## src/rtl/bsg_link_oddr_tx_phy.sv

```systemverilog
// Output DDR PHY: serializes a 2*width_p word LSB-first with a centre-aligned forwarded clock.
// Define BSG_LINK_ODDR_CLK_GATE_EN to hold the forwarded clock low during idle slot pairs.
module bsg_link_oddr_tx_phy #(
    parameter int width_p = 8
) (
    input  logic                   clk_i,
    input  logic                   reset_n_i,
    input  logic                   valid_i,
    input  logic [2*width_p-1:0]   data_i,
    output logic                   ready_o,
    output logic [width_p-1:0]     data_r_o,
    output logic                   clk_r_o
);

    logic               phase_r;
    logic               active_r;
    logic [width_p-1:0] hi_r;
    logic               gate;

    assign ready_o = reset_n_i & phase_r;

`ifdef BSG_LINK_ODDR_CLK_GATE_EN
    assign gate = active_r;
`else
    assign gate = 1'b1;
`endif

    always_ff @(posedge clk_i or negedge reset_n_i) begin
        if (!reset_n_i) begin
            data_r_o <= '0;
            hi_r     <= '0;
            active_r <= 1'b0;
            phase_r  <= 1'b1;
        end else if (phase_r) begin
            phase_r <= 1'b0;
            if (valid_i) begin
                data_r_o <= data_i[width_p-1:0];
                hi_r     <= data_i[2*width_p-1:width_p];
                active_r <= 1'b1;
            end else begin
                data_r_o <= '0;
                active_r <= 1'b0;
            end
        end else begin
            data_r_o <= active_r ? hi_r : '0;
            phase_r  <= 1'b1;
        end
    end

    // Negedge flop puts the forwarded edges in the middle of each data slot.
    always_ff @(negedge clk_i or negedge reset_n_i) begin
        if (!reset_n_i) begin
            clk_r_o <= 1'b0;
        end else begin
            clk_r_o <= gate & ~phase_r;
        end
    end

endmodule

```

## config.mk

```make
export PLATFORM = asap7
export DESIGN_NAME = bsg_link_oddr_tx_phy
export DESIGN_NICKNAME = d
export VERILOG_FILES = /design/src/rtl/bsg_link_oddr_tx_phy.sv
export SDC_FILE = /design/constraint.sdc
export NUM_CORES = 1
export LEC_CHECK = 0
export ABC_AREA = 0
export BUFFER_PORTS_ARGS = -buffer_cell BUFx4_ASAP7_75t_R
export CORE_UTILIZATION = 45
export CORNER = BC
export CTS_CLUSTER_SIZE = 14
export DETAILED_ROUTE_END_ITERATION = 6
export PLACE_DENSITY = 0.86
export RECOVER_POWER = 100
export SYNTH_ARGS = -nofsm -noshare
export SYNTH_HDL_FRONTEND = slang
export SYNTH_SLANG_ARGS = --single-unit
```

## constraint.sdc

```tcl
# times in ps, capacitances in fF
create_clock -name clk_i -period 120 [get_ports clk_i]
set_input_delay 0 -clock clk_i [delete_from_list [all_inputs] [get_ports clk_i]]
set_output_delay 0 -clock clk_i [all_outputs]
set_load 5 [all_outputs]
```

## asap7_excerpts/config.mk

```make
# Some lines of asap7/config.mk
# A value set with ?= is a default, which the design's own settings replace.
export DONT_USE_CELLS          = *x1p*_ASAP7* *xp*_ASAP7*
export DONT_USE_CELLS          += SDF* ICG*
export IO_PLACER_H             ?= M4
export IO_PLACER_V             ?= M5
export MIN_ROUTING_LAYER       ?= M2
export MIN_CLK_ROUTING_LAYER   ?= M4
export MAX_ROUTING_LAYER       ?= M7
```

## asap7_excerpts/tech.lef

```lef
# Some lines of asap7/lef/asap7_tech_1x_201209.lef
LAYER M2
  TYPE ROUTING ;
  DIRECTION HORIZONTAL ;
  WIDTH 0.018 ;
  PITCH 0.045 0.036 ;
END M2
LAYER M3
  TYPE ROUTING ;
  DIRECTION VERTICAL ;
  PITCH 0.036 ;
  WIDTH 0.018 ;
END M3
LAYER M4
  TYPE ROUTING ;
  DIRECTION HORIZONTAL ;
  PITCH 0.048 ;
  WIDTH 0.024 ;
END M4
LAYER M5
  TYPE ROUTING ;
  DIRECTION VERTICAL ;
  PITCH 0.048 ;
  WIDTH 0.024 ;
END M5
LAYER M6
  TYPE ROUTING ;
  DIRECTION HORIZONTAL ;
  PITCH 0.064 ;
  WIDTH 0.032 ;
END M6
LAYER M7
  TYPE ROUTING ;
  DIRECTION VERTICAL ;
  PITCH 0.064 ;
  WIDTH 0.032 ;
  TYPE ROUTING ;
  DIRECTION VERTICAL ;
END M7
# Some lines of asap7/lef/asap7sc7p5t_28_R_1x_220121a.lef
SITE asap7sc7p5t
  CLASS CORE ;
  SIZE 0.054 BY 0.270 ;
END asap7sc7p5t
```

## asap7_excerpts/setRC.tcl

```tcl
# Some lines of asap7/setRC.tcl
# kohm/um and fF/um, for estimates until the routed wires are extracted.
set_layer_rc -layer M2 -resistance 4.62311E-02 -capacitance 1.84542E-01
set_layer_rc -layer M3 -resistance 3.63251E-02 -capacitance 1.53955E-01
set_layer_rc -layer M4 -resistance 2.03083E-02 -capacitance 1.89434E-01
set_layer_rc -layer M5 -resistance 1.93005E-02 -capacitance 1.71593E-01
set_layer_rc -layer M6 -resistance 1.18619E-02 -capacitance 1.76146E-01
set_layer_rc -layer M7 -resistance 1.25311E-02 -capacitance 1.47030E-01
set_wire_rc -signal -resistance 3.23151E-02 -capacitance 1.73323E-01
set_wire_rc -clock -resistance 5.13971E-02 -capacitance 1.44549E-01
```

## asap7_excerpts/cells.lib

```liberty
/* Excerpt of the cell library that the flow read, with its values unchanged. Cells: for some kinds
   of gate, the type with the most total area after synthesis of run 1. The tables are samples, cut
   to their first index points. Units and nominal conditions, the same in each file, are given once.
   Everything else is left out. */
/* asap7/lib/NLDM/asap7sc7p5t_AO_RVT_FF_nldm_211120.lib.gz */
library (asap7sc7p5t_AO_RVT_FF_nldm_211120) {
  delay_model : table_lookup;
  capacitive_load_unit (1,ff);
  leakage_power_unit : "1pW";
  time_unit : "1ps";
  voltage_unit : "1V";
  input_threshold_pct_fall : 50;
  input_threshold_pct_rise : 50;
  nom_temperature : 0;
  nom_voltage : 0.77;
  output_threshold_pct_fall : 50;
  output_threshold_pct_rise : 50;
  slew_lower_threshold_pct_fall : 10;
  slew_lower_threshold_pct_rise : 10;
  slew_upper_threshold_pct_fall : 90;
  slew_upper_threshold_pct_rise : 90;
  operating_conditions (PVT_0P77V_0C) {
    process : 1;
    temperature : 0;
    voltage : 0.77;
  }
  power_lut_template (power_template_7x7_x1) {
    variable_1 : input_transition_time;
    variable_2 : total_output_net_capacitance;
  }
  cell (AO32x1_ASAP7_75t_R) {
    area : 0.11664;
    leakage_power () {
      value : 81.0493;
    }
    pin (Y) {
      direction : output;
      function : "(A1 * A2 * A3) + (B1 * B2)";
      internal_power () {
        related_pin : "B2";
        when : "(!A1 * !A2 * !A3 * B1)";
        rise_power (power_template_7x7_x1) {
          index_1 ("5, 10, 20");
          index_2 ("0.72, 1.44");
          values ( \
            "0.130127, 0.134861", \
            "0.126424, 0.130827", \
            "0.122802, 0.124407" \
          );
        }
      }
    }
    pin (A1) {
      direction : input;
      capacitance : 0.555933;
      rise_capacitance : 0.551033;
      fall_capacitance : 0.555933;
    }
    pin (A2) {
      direction : input;
      capacitance : 0.469737;
      rise_capacitance : 0.469737;
      fall_capacitance : 0.466388;
    }
    pin (A3) {
      direction : input;
      capacitance : 0.517448;
      rise_capacitance : 0.517448;
      fall_capacitance : 0.513832;
    }
    pin (B1) {
      direction : input;
      capacitance : 0.485909;
      rise_capacitance : 0.485159;
      fall_capacitance : 0.485909;
    }
    pin (B2) {
      direction : input;
      capacitance : 0.443089;
      rise_capacitance : 0.443089;
      fall_capacitance : 0.437955;
    }
  }
}
/* asap7/lib/NLDM/asap7sc7p5t_INVBUF_RVT_FF_nldm_220122.lib.gz */
library (asap7sc7p5t_INVBUF_RVT_FF_nldm_211120) {
  cell (INVx1_ASAP7_75t_R) {
    area : 0.04374;
    leakage_power () {
      value : 32.6162;
    }
    pin (Y) {
      direction : output;
      function : "!A";
    }
    pin (A) {
      direction : input;
      capacitance : 0.683716;
      rise_capacitance : 0.683678;
      fall_capacitance : 0.683716;
    }
  }
}
/* asap7/lib/NLDM/asap7sc7p5t_SEQ_RVT_FF_nldm_220123.lib */
library (asap7sc7p5t_SEQ_RVT_FF_nldm_220123) {
  power_lut_template (passive_power_template_7x1) {
    variable_1 : input_transition_time;
  }
  cell (DFFASRHQNx1_ASAP7_75t_R) {
    area : 0.37908;
    leakage_power () {
      value : 190.671;
    }
    pin (QN) {
      direction : output;
      function : "IQN";
    }
    pin (CLK) {
      direction : input;
      capacitance : 0.503152;
      rise_capacitance : 0.503152;
      fall_capacitance : 0.502958;
      internal_power () {
        when : "(!D * !RESETN * !SETN * !QN)";
        rise_power (passive_power_template_7x1) {
          index_1 ("5, 10, 20");
          values ( \
            "0.3345, 0.32966, 0.324972" \
          );
        }
      }
    }
    pin (D) {
      direction : input;
      capacitance : 0.623429;
      rise_capacitance : 0.623429;
      fall_capacitance : 0.620511;
    }
    pin (RESETN) {
      direction : input;
      capacitance : 0.802909;
      rise_capacitance : 0.802909;
      fall_capacitance : 0.800303;
    }
    pin (SETN) {
      direction : input;
      capacitance : 1.16446;
      rise_capacitance : 1.16211;
      fall_capacitance : 1.16446;
    }
    ff (IQN,IQNN) {
      clear : "!SETN";
      clocked_on : "CLK";
      next_state : "!D";
      preset : "!RESETN";
    }
  }
}
```

### Cells and area after synthesis of run 1, for the excerpt's cell types

Instances and area
* DFFASRHQNx1: count 19, total area 7.203 um^2
* AO32x1: count 8, total area 0.933 um^2
* INVx1: count 19, total area 0.831 um^2
* types not in the excerpt (11): count 26, total area 2.726 um^2
* total: count 72, total area 11.693 um^2

==> results.json, run 1 <==
{
  "status": "complete, but fails checks",
  "failed_checks": "setup timing",
  "globalRouteOverflowTotal": 0,
  "startpoint": "clk_r_o",
  "crit_chain": "INVx1, BUFx6f",
  "root_buffer": "BUFx2",
  "leakage_nw": 10.88,
  "startpoint_type": "flip-flop",
  "seqPwrFrac": 0.455,
  "ios": 29,
  "drt_iter0_markers": 19,
  "cpPeakStageDelay_ps": 39,
  "gr-usage-all-layers": 0.06917,
  "fin_cells": 194,
  "cap_violations": 0,
  "area_delta_synth_final_pct": 67.58,
  "dr.pass1.iters": 4,
  "rsz0062_at_grt": "yes",
  "cts.clk_slew.worst_paths_ps": 25,
  "hp-class": "input pin to flip-flop",
  "synth.largest_area_cell": "DFFASRHQNx1",
  "final_common_cell": "BUFx2",
  "ant_nets": 0,
  "yosys_warnings": 1,
  "gp_congestion": 0.4593,
  "combPwrFrac": 0.270,
  "final_cell_mix": "BUFx2, BUFx4, INVx1, DFFASRHQNx1, TIEHIx1",
  "yosys-top-cells-area": "DFFASRHQNx1, AO32x1, INVx1, AO21x2, AND3x1",
  "skew_ps": 5.430,
  "hold_path_startpoint": "valid_i",
  "syn-cell-area_um2": 11.69,
  "dieArea_um2": 50.37,
  "crit_type": "flip-flop to primary output",
  "clk_path_buf_depth": 2,
  "r2r_start": "phase_r",
  "ys_ff_latch": 19,
  "relSlewSlack": 0.8190,
  "ys_seq_area_frac": 0.6160,
  "p_int_uw": 305.5,
  "die_y_um": 7.097,
  "drt-total-wl_um": 266,
  "core-area_um2": 24.41,
  "synth_area_per_cell_um2": 0.1624,
  "setup_ws_ps": -46.39,
  "switchingPower_uw": 141.5,
  "cts-buffers-inserted": 3,
  "placed_cells": 157,
  "setup_violations": 20,
  "grt_first_pass_wirelength_um": 436,
  "wl_per_cell_um": 1.371,
  "synthCells": 72,
  "layout-drive-gt1-share": 0.5316,
  "worst_ep_required_time_ps": 120,
  "cts_tree": "built",
  "endpoint_kind": "primary output",
  "viasPerCell": 5.170,
  "vias": 1003,
  "worst_slew_pin_slew_ps": 57.91,
  "hpwl_um": 176.1,
  "rows": 18,
  "ir_worst_vdd_mv": 10.80,
  "initial_utilization": 0.4791,
  "port_buffers": 28,
  "worstPathArrival_ps": 166,
  "grt_max_degree": 19,
  "grt_pass1_vias": 1060,
  "ys_types": 14,
  "slew_viol_final": 0,
  "swShare": 0.3165,
  "cpMaxStageDelayCell": "DFFASRHQNx1",
  "crit_path_max_fanout": 1,
  "layout.nets": 178,
  "power_density_nw_per_um2": 22810,
  "cts_sinks": 19,
  "hold_slack_ps": 2.150,
  "diodes": 0,
  "clkPwrFrac": 0.275,
  "die_w_um": 7.097,
  "yosys.area.top_type_share": 0.6160,
  "hold_viol": 0,
  "cts.htree.levels": 1,
  "worstSkewPairLatency_ps": 39,
  "drcViolationCount": 0
}
[sequential cells by signal, summed over array words and instances (netlist names)]
name      flops
active_r      1
clk_r_o       1
phase_r       1
data_r_o      8
hi_r          8
[through the flow]
| stage | utilization | power, mW | cell area (um2) | setup TNS [ps] | setup WS [ps] |
|---|---|---|---|---|---|
| detailed placement | 0.6798 | 0.3103 | 16.59 | -150.7 | -12.40 |
| finish | 0.8029 | 0.4470 | 19.60 | -444.6 | -46.39 |
| floorplan | - | 0.2683 | 12.48 | -59.11 | -7.448 |
| global placement | 0.6798 | 0.3089 | 16.59 | -116.6 | -9.668 |
| global route | 0.8029 | 0.4563 | 19.60 | -469.9 | -50.43 |
| CTS | 0.7969 | 0.4440 | 19.45 | -327.3 | -47.35 |
[cell type report]
class	instances	area [um2]
repair buffers	67	6.211
multi-input cells	29	3.062
well taps	36	1.050
tie cells	19	0.8311
flip-flops and latches	19	7.203
clock inverters	2	0.1166
fillers	110	4.811
clock buffers	3	0.2187
inverters	19	0.9040
[Yosys cell counts (all sizes together)]
cell type and number:
NAND2 1, BUF 3, TIEHI 1, INV 20, AO21 9, AND2 3
OA21 1, AO32 8, DFFASRHQN 19, AND3 7
[path summary, 6_finish.rpt]
check,end,slack (ps),cells past startpoint
hold reg to reg,data_r_o[3],49,2
min in group asynchronous,data_r_o[4],11,4
setup reg to reg,hi_r[6],-28,6
max in group asynchronous,clk_r_o,70,3
setup / recovery,clk_r_o,-46,2
hold / removal,data_r_o[6],2,3
[cell families after synthesis]
logic type | count (synthesis) | synth area share
AND/OR/NAND/NOR | 11 | 0.08728
AO/OA/AOI/OAI | 18 | 0.1646
buffers and inverters | 23 | 0.1284
flip-flops | 19 | 0.6160
other | 1 | 0.003741
[power groups by stage]
| stage | Combinational, mW | Sequential, mW | Clock [mW] |
|---|---|---|---|
| after global placement | 0.0959 | 0.208 | 0.00456 |
| after floorplan | 0.0556 | 0.208 | 0.00456 |
| after global routing | 0.125 | 0.204 | 0.127 |
| after detailed placement | 0.0971 | 0.209 | 0.00456 |
| final | 0.121 | 0.203 | 0.123 |
| after CTS | 0.119 | 0.203 | 0.122 |
[per-layer routing]
layer | track usage | vias up | routed length [um]
M1 | - | 385 | -
M2 | 0.1129 | 530 | 73
M3 | 0.1672 | 68 | 149
M4 | 0.02337 | 20 | 24
M5 | 0.02986 | 0 | 18
M6 | 0 | 0 | 0
M7 | 0 | - | 0
[timing repair]
action | CTS | global route
gates resized for setup | 8 | 1
pin swaps | 6 | 0
setup buffers | 3 | 1
setup endpoints to repair | 20 | 20
hold endpoints to repair | 34 | 2
hold buffers | 28 | 1
[critical path: cells and delay by family, from the launching register on]
| family | cells | cell delay, ps |
|---|---|---|
| flip-flops | 1 | 39 |
| buffers and inverters | 2 | 24 |
Power figures use the tool's default switching activity.
==> run 2: changes to the inputs <==
--- a/config.mk
+++ b/config.mk
@@ -11,6 +11,7 @@
 export CORNER = BC
 export CTS_CLUSTER_SIZE = 14
 export DETAILED_ROUTE_END_ITERATION = 6
+export MAX_ROUTING_LAYER = M5
 export PLACE_DENSITY = 0.86
 export RECOVER_POWER = 100
 export SYNTH_ARGS = -nofsm -noshare
==> results.json, run 2 (synthesis results as in run 1) <==
{
  "status": "complete, but fails checks",
  "failed_checks": "setup timing",
  "rows": 18,
  "cts_tree": "built",
  "dr.pass1.iters": 4,
  "core-area_um2": 24.41,
  "diodes": 0,
  "leakage_nw": 11.24,
  "worstPathArrival_ps": 167,
  "wl_m4_um": 21,
  "drt_iter0_markers": 34,
  "cpMaxStageDelayCell": "DFFASRHQNx1",
  "clkPwrFrac": 0.276,
  "layout.nets": 179,
  "ios": 29,
  "tns_ps": -415.1,
  "pre_cts_slack_ps": -12.01,
  "cap_violations": 0,
  "r2r_end": "hi_r[6]",
  "hold_slack_ps": 2.987,
  "root_buffer": "BUFx2",
  "slew_viol_final": 0,
  "wl_m2_um": 82,
  "die_y_um": 7.097,
  "vias": 1006,
  "largestRegisters": "data_r_o (8), hi_r (8)",
  "hp-class": "input pin to flip-flop",
  "viasPerCell": 5.159,
  "ant_nets": 0,
  "fin_cells": 195,
  "wl_m3_um": 156,
  "cts_sinks": 19,
  "crit_chain": "INVx1, BUFx6f",
  "relSlewSlack": 0.8193,
  "endpoint": "clk_r_o",
  "combPwrFrac": 0.271,
  "worst_slew_pin_slew_ps": 57.82,
  "endpoint_kind": "primary output",
  "reg2reg_slack_ps": -25,
  "setup_ws_ps": -47.15,
  "final_common_cell": "BUFx2",
  "die_w_um": 7.097,
  "globalRouteOverflowTotal": 0,
  "drcViolationCount": 0,
  "final_cell_mix": "BUFx2, BUFx4, INVx1, DFFASRHQNx1, TIEHIx1",
  "gr-usage-all-layers": 0.09615,
  "worstSkewPairLatency_ps": 40,
  "initial_utilization": 0.4791,
  "ir_worst_vdd_mv": 10.58,
  "crit_type": "flip-flop to primary output",
  "hpwl_um": 177.1,
  "layout-drive-gt1-share": 0.5346,
  "grt_max_degree": 19,
  "hold_depth": 4,
  "r2r_start": "phase_r",
  "top_layer_used": "M5",
  "cts-buffers-inserted": 3,
  "cts.htree.levels": 1,
  "grt_pass1_vias": 1000,
  "drt-total-wl_um": 281,
  "grt_first_pass_wirelength_um": 453,
  "cpPeakStageDelay_ps": 39,
  "hold_viol": 0,
  "dieArea_um2": 50.37,
  "gp_congestion": 0.4969,
  "rsz0062_at_grt": "yes",
  "crit_path_max_fanout": 1,
  "skew_ps": 5.555,
  "r2r_cells": 6,
  "clk_path_buf_depth": 2,
  "worst_ep_required_time_ps": 120,
  "area_delta_synth_final_pct": 69.20,
  "wl_per_cell_um": 1.441,
  "startpoint_type": "flip-flop",
  "setup_violations": 20,
  "cts.clk_slew.worst_paths_ps": 26,
  "startpoint": "clk_r_o",
  "fin_util": 0.8106,
  "switchingPower_uw": 142.7,
  "seqPwrFrac": 0.453,
  "power_density_nw_per_um2": 22680,
  "placed_cells": 157,
  "swShare": 0.3179,
  "p_int_uw": 306.1,
  "port_buffers": 28
}
## run 2: cell count changes in the layout (fill, tap and decap cells not counted), sizes merged
cell | previous run | this run
BUF | 70 | 71
## run 2: worst min path at each step
stage / start / endpoint
final: data_i[2] / data_r_o[2]
after global routing: data_i[2] / data_r_o[2]
after CTS: valid_i / data_r_o[6]
after detailed placement: reset_n_i / data_r_o[4]
after global placement: reset_n_i / data_r_o[4]
after floorplan: reset_n_i / phase_r
## run 2: final cells by class
type / instances / area (um2)
flip-flops and latches: 19 / 7.203
clock buffers: 3 / 0.2187
well taps: 36 / 1.050
multi-input cells: 29 / 3.062
repair buffers: 68 / 6.401
clock inverters: 2 / 0.1166
inverters: 19 / 0.9040
tie cells: 19 / 0.8311
fillers: 121 / 4.622
## run 2: power by group through the flow
stage                     Clock [mW]  Sequential [mW]  Combinational, mW
after floorplan              0.00456            0.208             0.0556
after global placement       0.00456            0.208             0.0959
after detailed placement     0.00456            0.209             0.0971
after CTS                      0.124            0.203              0.120
after global routing           0.130            0.204              0.126
final                          0.124            0.203              0.121
## run 2: critical path: cells and delay by family, from the launching register on
family	cells	cell delay [ps]
buffers and inverters	2	25
DFF	1	39
## run 2: metal layers
metal  GRT usage  vias up
M5       0.03925        0
M6             -        0
M1             -      387
M2        0.1384      533
M4       0.02421       18
M3        0.1583       68
M7             -        -
## run 2: through the flow
| step | power (mW) | area (um2) |
|---|---|---|
| 3_3_place_gp | 0.3089 | 16.59 |
| 4_1_cts | 0.4468 | 19.52 |
| 5_1_grt | 0.4603 | 19.79 |
| 2_1_floorplan | 0.2683 | 12.48 |
| 6_report | 0.4488 | 19.79 |
| 3_5_place_dp | 0.3103 | 16.59 |
## run 2: repair_timing
| action | 4_1_cts | 5_1_grt |
|---|---|---|
| gates resized for setup | 8 | 2 |
| pin swaps | 6 | 0 |
| setup buffers | 3 | 1 |
| hold buffers | 29 | 1 |
| endpoints found under the setup margin | 20 | 20 |
| endpoints found under the hold margin | 34 | 1 |
